**config.mk**
```make
export PLATFORM = ihp-sg13g2
export DESIGN_NAME = alu_status_stage
export DESIGN_NICKNAME = d
export VERILOG_FILES = /design/src/rtl/alu_status_stage.sv
export SDC_FILE = /design/constraint.sdc
export NUM_CORES = 1
export LEC_CHECK = 0
export BUFFER_PORTS_ARGS = -buffer_cell sg13g2_buf_2
export CAP_MARGIN = 5
export CORE_MARGIN = 25
export CORE_UTILIZATION = 46
export DETAILED_ROUTE_END_ITERATION = 8
export GPL_TIMING_DRIVEN = 0
export PLACE_DENSITY = 0.73
export REMOVE_ABC_BUFFERS = 1
export SLEW_MARGIN = 40
export SYNTH_ARGS = -nofsm -noshare
export SYNTH_HDL_FRONTEND = slang
export SYNTH_SLANG_ARGS = --single-unit
```
**constraint.sdc**
```tcl
create_clock -name clk -period 2.3 [get_ports clk]
set_input_delay 0.345 -clock clk [delete_from_list [all_inputs] [get_ports clk]]
set_output_delay 0.345 -clock clk [all_outputs]
set_load 0.02 [all_outputs]
```
**src/rtl/alu_status_stage.sv**
```systemverilog
// Execute stage after the shifter: 2-bit ALU op on A and shifted B, result held in C plus Z/N/V,
// presented to the consumer through a one-entry valid/ready buffer.
module alu_status_stage #(
    parameter int unsigned WIDTH = 16
) (
    input  logic             clk,
    input  logic             reset,
    input  logic             in_valid,
    output logic             in_ready,
    input  logic [WIDTH-1:0] ain,
    input  logic [WIDTH-1:0] bin,
    input  logic [1:0]       alu_op,
    input  logic             load_c,
    input  logic             load_s,
    output logic             out_valid,
    input  logic             out_ready,
    output logic [WIDTH-1:0] c_out,
    output logic             z,
    output logic             n,
    output logic             v
);

    typedef enum logic [0:0] {StEmpty, StFull} state_e;

    state_e           state_q, state_d;
    logic [WIDTH-1:0] c_q, c_d;
    logic             z_q, z_d, n_q, n_d, v_q, v_d;

    logic             accept;
    logic [WIDTH-1:0] sum, diff, res;
    logic             res_v;

    // Ready only looks at our own state and the consumer, so no in_valid -> in_ready path.
    assign in_ready = (state_q == StEmpty) | out_ready;
    assign accept   = in_valid & in_ready;

    assign sum  = ain + bin;
    assign diff = ain - bin;

    always_comb begin
        res   = '0;
        res_v = 1'b0;
        unique case (alu_op)
            2'b00: begin
                res   = sum;
                res_v = (ain[WIDTH-1] == bin[WIDTH-1]) & (sum[WIDTH-1] != ain[WIDTH-1]);
            end
            2'b01: begin
                res   = diff;
                res_v = (ain[WIDTH-1] != bin[WIDTH-1]) & (diff[WIDTH-1] != ain[WIDTH-1]);
            end
            2'b10: res = ain & bin;
            2'b11: res = ~bin;
            default: res = '0;
        endcase
    end

    always_comb begin
        state_d = state_q;
        c_d     = c_q;
        z_d     = z_q;
        n_d     = n_q;
        v_d     = v_q;
        if (accept) begin
            // A same-cycle drain+accept keeps the buffer full with no bubble.
            state_d = StFull;
            if (load_c) begin
                c_d = res;
            end
            if (load_s) begin
                z_d = (res == '0);
                n_d = res[WIDTH-1];
                v_d = res_v;
            end
        end else if ((state_q == StFull) && out_ready) begin
            state_d = StEmpty;
        end
    end

    always_ff @(posedge clk or posedge reset) begin
        if (reset) begin
            state_q <= StEmpty;
            c_q     <= '0;
            z_q     <= 1'b0;
            n_q     <= 1'b0;
            v_q     <= 1'b0;
        end else begin
            state_q <= state_d;
            c_q     <= c_d;
            z_q     <= z_d;
            n_q     <= n_d;
            v_q     <= v_d;
        end
    end

    assign out_valid = (state_q == StFull);
    assign c_out     = c_q;
    assign z         = z_q;
    assign n         = n_q;
    assign v         = v_q;

endmodule

```
==> impl_results.md, run 1 <==
- Peak VDD IR: 0.00920 V
- Die Y: 164 um
- WP data required: roughly 2400 ps
- CTS Sinks: 20
- PD cells: 194 nW/um^2
- Main combinational cell family by area after synthesis: simple AND/OR/NAND/NOR gates
- Post-route DRC: 0
- Vias/cell: ~6.5
- Netlist cell types: 37
- Simple-gate area share of the yosys netlist: 0.326
- Routed Antenna Nets: 0
- Ant. Diodes: 0
- Startpoint Class: primary input
- WHS Endpoint: n
- Slew Limit Fails: 0
- Post-synthesis xor/xnor area fraction: 0.0556
- Die W: 164 um
- Setup violations, final: 1
- Commonest non-fill, non-tap cell in the layout: buf_1
- Critical path class: primary input to register
- Reg2reg setup slack: 630 ps
- Compound-Gate Fraction of Synth Area: 0.254
- Mapped Avg Cell Area: 11.8 sq um
- Final hold vios: 0
- Most common flop cell mapped by yosys: dfrbpq_1
- Antenna violations before repair: 0
- Pleak: roughly 380 nW
- Initial Util: 0.481
- Max Freq: 425 MHz
- Core area: ~12000 sq um
- Actual slew at the worst max-slew pin: 282 ps
- I/O Buffers: 60
- HP Class: register to register
- CTS tree: built
- First-pass GRT wire length: 23200 um
- Net Sw Power: between 400 and 500 uW
- Worst hold stages: 2
- Via count of the first global-routing pass: 3765
- Cell Rows: 29
- Setup TNS: -52.8 ps
- Post-DP HPWL: 11700 um
- CP Max Fanout: 5
- Clock transition at path regs: approximately 40 ps
- Syn Inst Count: ~500
- Total wire length: 14900 um
- Final min period: 2350 ps
- Worst R2R Path Depth: 9
- Area growth syn-to-layout: 15.0%
- CP Launch Point: bin[0]
- Gate power share: 0.450
- Status: complete, but fails checks
- Mux cell area share after synthesis: 0.0653
- Tcrit/Tclk final: 1.02
- Seq pwr share: 0.436
- Latest clock arrival within the worst-skew pair: 180 ps
- Post-synthesis sequential area ratio: 0.163
- R2R Path End: z
- Tap Cells: 0
- Vias: 3983
- Area of the multi-input gates: 4300 sq um
- Switch share: 0.322
- Element type at the critical path end: register
- GP Congestion: 0.558
- GRT Overall Usage: 0.0729
- Layout Skew: 2.36 ps
- CP cell instances: buf_16 -> nor2b_2 -> buf_1 -> nand2_1 -> a221oi_1 -> buf_1 -> nor3_2 -> o21ai_1 -> nand4_1 -> nand3_1 -> nand2_1 -> xor2_1 -> mux2_2 -> a221oi_1 -> nand4_1 -> o21ai_1
- Register area: just under 1000 sq um
- RR Startpoint: out_valid
- WP data arrival: ~2400 ps
- Fin nets: 657
- TritonCTS Buffers: 5
- # IOs: 61
- Failing checks: negative setup slack
- Most frequent cells in the layout: buf_1, buf_2, o21ai_1
- Root Driver: buf_4
- CTS max path bufs: 2
- Overflow after GRT: 0
- Max stage delay cell, worst path: a221oi_1
- Total internal power: ~900 uW
- CTS H-tree depth: 2
- Post-synthesis register bit count: 20
- Post-route insts no fill: 615
- Top cell family by delay on the critical path: simple AND/OR/NAND/NOR gates
- Final WS setup: -52.8 ps
- DR pass1 iterations: 7
- Post-Syn Area: about 6000 sq um
- Share of cells above drive strength 1: 0.182
- DR iter-0 viols: ~300
- Max-fanout violation count: 0
- WL/cell: between 20 and 25 um
- Max cap viols: 0
- Die area: 27000 sq um
- Unrepaired setup endpoints after global routing: yes
- Number of fill cells: 748
- Hold path start: n
- Max-slew headroom: 0.888
- CP bufs+invs: 3
- Ys Warns: 1
- CP max stage delay: 240 ps
- Number of cells after detailed placement: 568
- Part of the power in the clock network: 0.114
- Largest net degree at the start of global routing: 9
==> repair_timing <==
| item | in CTS | in global routing |
|---|---|---|
| setup buffers | 28 | 21 |
| gates resized for setup | 13 | 34 |
| pin swaps | 24 | 42 |
| setup endpoints to repair | 7 | 11 |
| hold buffers | 0 | 0 |
==> per-stage QoR <==
step	instance area [sq um]	setup slack (ps)	util	hold slack, ps	power, mW
floorplan	5350	66.7	-	322	0.910
global placement	5890	-439	0.472	270	1.09
detailed placement	6220	-510	0.499	275	1.12
CTS	6620	-76.5	0.531	286	1.31
global route	6900	-225	0.553	307	1.42
finish	6900	-52.8	0.553	284	1.34
==> flip-flops by register name, indices dropped and copies added (netlist names) <==
signal	count
out_valid	1
v	1
z	1
n	1
c_out	16
==> area by class of cell <==
type                            instances  share of cell area
Timing Repair Buffer                  148               0.201
Clock buffer                            5              0.0105
Multi-Input combinational cell        414               0.623
Inverter                               28              0.0231
Sequential cell                        20               0.142
==> per-layer routing <==
| layer | track usage | wire length (um) | vias up |
|---|---|---|---|
| Metal5 | 0 | 0 | - |
| Metal4 | 0.000682 | 1010 | 0 |
| Metal3 | 0.108 | 6320 | 175 |
| Metal2 | 0.193 | 7560 | 1794 |
| Metal1 | - | - | 2014 |
==> synthesized netlist by cell type, types with 13 or more instances <==
cell type | number | share of area
o21ai_1 | 54 | 0.082
nand2_1 | 53 | 0.064
a21oi_1 | 49 | 0.074
nor2_1 | 46 | 0.056
nand3_1 | 26 | 0.039
inv_1 | 25 | 0.023
a221oi_1 | 24 | 0.058
buf_1 | 23 | 0.028
nor3_1 | 22 | 0.033
dfrbpq_1 | 20 | 0.16
nand2b_1 | 19 | 0.029
xnor2_1 | 18 | 0.044
and2_1 | 15 | 0.023
mux2_1 | 15 | 0.045
buf_8 | 13 | 0.051
==> power by group through the flow <==
stage | sequential [mW] | clock, mW | combinational (mW)
after global routing | 0.589 | 0.169 | 0.662
after detailed placement | 0.589 | 0 | 0.535
after CTS | 0.585 | 0.155 | 0.569
after floorplan | 0.624 | 0 | 0.286
after global placement | 0.587 | 0 | 0.501
final | 0.583 | 0.152 | 0.601
==> logic make-up (layout without fill, tap and decap cells) <==
family | after synthesis | in the layout
mux | 21 | 21
xor+xnor | 23 | 23
simple gates | 223 | 223
buf+inv | 76 | 181
flops | 20 | 20
compound gates | 147 | 147
==> worst max path at each step <==
stage / endpoint / slack [ps] / cells past startpoint
3_3_place_gp: z / -440 / 14
3_5_place_dp: z / -510 / 16
5_1_grt: z / -220 / 16
2_1_floorplan: c_out[15] / 70 / 13
4_1_cts: z / -80 / 16
6_report: z / -50 / 16
==> worst min-delay path, stage by stage (launching register included) <==
cell and delay (ps):
dfrbpq_1 180, nand2_1 40, o21ai_1 40
Power figures use the tool's default switching activity.
==> run 2, diff against run 1 <==
- PLACE_DENSITY: 0.73 -> 0.7
- RECOVER_POWER: default -> 50
- clock period: 2.3 -> 2.79 ns (I/O delays scaled with it)
==> impl_results.md, run 2 (synthesized netlist as in run 1, its figures left out) <==
- I/O Buffers: 60 (unchanged)
- DR iter-0 viols: 300 (was 297)
- Actual slew at the worst max-slew pin: 324 ps (was 282 ps)
- Vias/cell: 6.43 (was 6.48)
- Setup violations, final: 0 (was 1)
- HP Class: register to register (unchanged)
- Peak VDD IR: 0.00284 V (was 0.00920 V)
- GP Congestion: 0.552 (was 0.558)
- Pleak: 405 nW (was 382 nW)
- Ant. Diodes: 0 (unchanged)
- Most frequent cells in the layout: buf_1, o21ai_1, nand2_1 (was buf_1, buf_2, o21ai_1)
- Startpoint Class: primary input (unchanged)
- Post-route DRC: 0 (unchanged)
- Root Driver: buf_4 (unchanged)
- Clock transition at path regs: 50 ps (was 40 ps)
- # IOs: 61 (unchanged)
- Routed Antenna Nets: 0 (unchanged)
- Core area: 12500 sq um (unchanged)
- First-pass GRT wire length: 21700 um (was 23200 um)
- Status: complete, no violations (was complete, but fails checks)
- Layout Skew: 5.82 ps (was 2.36 ps)
- WL/cell: 23.8 um (was 24.2 um)
- Die area: 27000 sq um (unchanged)
- DP Worst Slack: -114 ps (was -510 ps)
- Post-Route Utilization: 0.508 (was 0.553)
- Max Freq: roughly 380 MHz
- GRT Overall Usage: 0.0682 (was 0.0729)
- Critical path class: primary input to register (unchanged)
- Latest clock arrival within the worst-skew pair: 190 ps (was 180 ps)
- WP data required: 2850 ps (was 2360 ps)
- Initial Util: 0.481 (unchanged)
- PD cells: 165 nW/um^2 (was 194 nW/um^2)
- Antenna violations before repair: 0 (unchanged)
- Post-DP HPWL: 11600 um (was 11700 um)
- Largest net degree at the start of global routing: 9 (unchanged)
- Commonest non-fill, non-tap cell in the layout: buf_1 (unchanged)
- Max-fanout violation count: 0 (unchanged)
- Max cap viols: 0 (unchanged)
- Number of cells after detailed placement: 568 (unchanged)
- TritonCTS Buffers: 5 (unchanged)
- Element type at the critical path end: register (unchanged)
- Fin nets: 624 (was 657)
- CTS tree: built (unchanged)
- Max reg flops: 16 (unchanged)
- DR pass1 iterations: 5 (was 7)
- Via count of the first global-routing pass: 3617 (was 3765)
- CP Max Fanout: 8 (was 5)
- Tcrit/Tclk final: 0.939
- Vias: 3743 (was 3983)
- WP data arrival: 2680 ps (was 2410 ps)
- CTS Sinks: 20 (unchanged)
- CTS max path bufs: 2 (unchanged)
- Die W: 164 um (unchanged)
- Area growth syn-to-layout: 5.50% (was 15.0%)
- Cell Rows: 29 (unchanged)
- Overflow after GRT: 0 (unchanged)
- Post-route insts no fill: 582 (was 615)
- Share of cells above drive strength 1: 0.110 (was 0.182)
- Tap Cells: 0 (unchanged)
- Slew Limit Fails: 0 (unchanged)
- Final min period: 2620 ps
- Final WS setup: 170 ps (was -52.8 ps)
- Final hold vios: 0 (unchanged)
- Max-slew headroom: 0.871 (was 0.888)
- Die Y: 164 um (unchanged)
- Total wire length: 13900 um (was 14900 um)
- CTS H-tree depth: 2 (unchanged)
run 2: worst max-delay path, cell delays in order:
cell	delay (ps)
buf_2	60
buf_2	110
nor2b_2	120
o21ai_1	180
a221oi_1	140
or3_2	240
a221oi_1	240
buf_1	130
xnor2_1	80
mux2_1	140
a21o_2	120
nand4_1	110
or4_1	250
nor4_2	120
nand4_1	130
o21ai_1	100
run 2: report_power, final:
group	internal (mW)	switching, mW	total (mW)
Clock	0.0659	0.0628	0.129
Sequential	0.461	0.0203	0.481
Combinational	0.178	0.257	0.435
Total	0.705	0.340	1.05
run 2: final timing paths:
check | endpoint | slack [ps] | depth (start not counted) | startpoint
max in group asynchronous | c_out[5] | 1740 | 4 | reset
worst max-delay path | z | 170 | 16 | bin[0]
worst min-delay path | v | 280 | 2 | v
min in group asynchronous | z | 480 | 2 | reset
worst max register to register | z | 1100 | 9 | out_valid
worst min register to register | v | 280 | 2 | v
run 2: what timing repair did:
| action | 4_1_cts | 5_1_grt |
|---|---|---|
| setup endpoints to repair | 0 | 4 |
| gates resized for setup | 0 | 3 |
| setup buffers | 0 | 9 |
| hold buffers | 0 | 0 |
run 2: per-layer routing:
metal   GRT usage  wire length [um]
Metal2      0.167              7040
Metal3      0.112              6350
Metal4   0.000170               480
Metal5          0                 0
run 2: through the flow:
| stage | hold slack, ps | total power [mW] | setup TNS (ps) | area, sq um |
|---|---|---|---|---|
| global route | 298 | 1.11 | -0.557 | 6330 |
| detailed placement | 276 | 0.926 | -299 | 6220 |
| finish | 281 | 1.05 | 0 | 6330 |
| CTS | 287 | 1.05 | 0 | 6300 |
| global placement | 271 | 0.898 | -62.6 | 5890 |
| floorplan | 322 | 0.750 | 0 | 5350 |
run 2: layout make-up:
class,instances,area (sq um)
multi-input cells,414,4210
clock buffers,5,72.6
fillers,794,6140
repair buffers,115,914
flip-flops and latches,20,980
inverters,28,158
==> run 3, diff against run 2 <==
- MAX_ROUTING_LAYER: default -> Metal4
- PLACE_DENSITY: 0.7 -> 0.66
==> impl_results.md, run 3 (synthesized netlist as in run 1, its figures left out) <==
- Status: complete, no violations (unchanged)
- TritonCTS Buffers: 5 (unchanged)
- Largest net degree at the start of global routing: 9 (unchanged)
- Total wire length: 14000 um (was 13900 um)
- Element type at the critical path end: register (unchanged)
- First-pass GRT wire length: 22100 um (was 21700 um)
- CP cell instances: buf_2 -> buf_2 -> nor2b_2 -> o21ai_1 -> a221oi_1 -> or3_2 -> a221oi_1 -> buf_1 -> xnor2_1 -> mux2_1 -> a21o_2 -> nand4_1 -> or4_1 -> nor4_2 -> nand4_1 -> o21ai_1 (unchanged)
- CP Max Fanout: 8 (unchanged)
- GP Congestion: 0.675 (was 0.552)
- WP data arrival: 2690 ps (was 2680 ps)
- Antenna violations before repair: 0 (unchanged)
- Routed Metal3 length: 6410 um (was 6350 um)
- Max reg flops: 16 (unchanged)
- Core area: 12500 sq um (unchanged)
- PD cells: 166 nW/um^2 (was 165 nW/um^2)
- Initial Util: 0.481 (unchanged)
- CTS max path bufs: 2 (unchanged)
- Max cap viols: 0 (unchanged)
- Overflow after GRT: 0 (unchanged)
- Peak VDD IR: 0.00329 V (was 0.00284 V)
- Gate power share: 0.418 (was 0.416)
- Metal4 routed WL: 347 um (was 480 um)
- Part of the power in the clock network: 0.124 (was 0.123)
- Area growth syn-to-layout: 5.26% (was 5.50%)
- Die W: 164 um (unchanged)
- Max stage delay cell, worst path: or3_2 (was or4_1)
- Via count of the first global-routing pass: 3658 (was 3617)
- Post-route DRC: 0 (unchanged)
- Die area: 27000 sq um (unchanged)
- CTS Sinks: 20 (unchanged)
- Commonest non-fill, non-tap cell in the layout: buf_1 (unchanged)
- Tcrit/Tclk final: 0.940 (was 0.939)
- Pleak: 403 nW (was 405 nW)
- Area after DPL: 6240 sq um (was 6220 sq um)
- DR pass1 iterations: 4 (was 5)
- Routed Antenna Nets: 0 (unchanged)
- CP bufs+invs: 3 (unchanged)
- Cell Rows: 29 (unchanged)
- Post-Route Utilization: 0.507 (was 0.508)
- Vias/cell: 6.44 (was 6.43)
- WP data required: 2850 ps (about the same)
- Latest clock arrival within the worst-skew pair: 190 ps (about the same)
- Share of cells above drive strength 1: 0.110 (about the same)
- Max Freq: 381 MHz (was 382 MHz)
- Vias: 3735 (was 3743)
- WL/cell: 24.1 um (was 23.8 um)
- Total internal power: 705 uW (about the same)
- Design area: 6320 sq um (was 6330 sq um)
- Startpoint Class: primary input (unchanged)
- # IOs: 61 (unchanged)
- Seq pwr share: 0.458 (was 0.460)
- Post-CTS Hold Fix Bufs: 0 (unchanged)
- Layout Skew: 3.56 ps (was 5.82 ps)
- Max-slew headroom: 0.884 (was 0.871)
- Tot Pwr: 1.05 mW (about the same)
- Die Y: 164 um (unchanged)
- Root Driver: buf_4 (unchanged)
- Top cell family by delay on the critical path: simple AND/OR/NAND/NOR gates (unchanged)
- I/O Buffers: 60 (unchanged)
- GRT Overall Usage: 0.0962 (was 0.0682)
- Final min period: 2620 ps (about the same)
- Setup violations, final: 0 (unchanged)
- DR iter-0 viols: 303 (was 300)
- Most frequent cells in the layout: buf_1, o21ai_1, nand2_1 (unchanged)
- HP Class: register to register (unchanged)
- Slew Limit Fails: 0 (unchanged)
- Setup TNS: 0 ps (unchanged)
- Worst hold slack: 282 ps (was 281 ps)
- Max-fanout violation count: 0 (unchanged)
- Ant. Diodes: 0 (unchanged)
- Switch share: 0.326 (was 0.325)
- Clock transition at path regs: 40 ps (was 50 ps)
- CTS H-tree depth: 2 (unchanged)
- Tap Cells: 0 (unchanged)
- Final hold vios: 0 (unchanged)
- Metal2 WL: 7210 um (was 7040 um)
- Fin nets: 622 (was 624)
- CP max stage delay: 240 ps (was 250 ps)
- Actual slew at the worst max-slew pin: 291 ps (was 324 ps)
- Number of fill cells: 795 (was 794)
- Critical path class: primary input to register (unchanged)
- Post-DP HPWL: 11700 um (was 11600 um)
- CTS tree: built (unchanged)
- Net Sw Power: 341 uW (was 340 uW)
run 3: cell count changes in the layout (fill, tap and decap cells not counted), sizes merged:
cell	delta
buf	-2
run 3: timing repair:
item	in CTS	in global routing
gates resized for setup	0	1
setup endpoints to repair	0	3
setup buffers	0	5
run 3: path summary, 6_finish.rpt:
kind | start | endpoint | slack (ps) | depth (start not counted)
min reg2reg | c_out[1] | c_out[1] | 280 | 2
max in group asynchronous | reset | c_out[5] | 1760 | 4
max | bin[0] | z | 170 | 16
min in group asynchronous | reset | z | 490 | 2
max reg2reg | out_valid | z | 1160 | 9
min | c_out[1] | c_out[1] | 280 | 2
run 3: layout make-up:
| class | count | area, sq um | area share |
|---|---|---|---|
| Sequential cell | 20 | 980 | 0.155 |
| Multi-Input combinational cell | 414 | 4210 | 0.666 |
| Clock buffer | 5 | 72.6 | 0.0115 |
| Timing Repair Buffer | 113 | 900 | 0.142 |
| Inverter | 28 | 158 | 0.0250 |
run 3: routing by layer:
layer,global-route usage,up-vias,part of all wire
Metal2,0.172,1711,0.52
Metal5,-,-,0
Metal1,-,1943,-
Metal4,0,0,0.025
Metal3,0.112,81,0.46
run 3: through the flow:
stage                     cells  worst slack [ps]
after floorplan             462               483
after global placement      522             -54.1
after detailed placement    570              -128
after CTS                   575              63.4
after global routing        580             -3.40
final                       580               167
run 3: tightest hold or removal path: stages (launching register included):
cell	delay, ps
dfrbpq_1	180
nand2_1	30
o21ai_1	40
run 3: power groups by stage:
stage / clock, mW / combinational (mW) / sequential [mW]
after floorplan: 0 / 0.236 / 0.514
after global placement: 0 / 0.416 / 0.484
after detailed placement: 0 / 0.442 / 0.485
after CTS: 0.133 / 0.442 / 0.482
after global routing: 0.146 / 0.483 / 0.485
final: 0.130 / 0.437 / 0.480
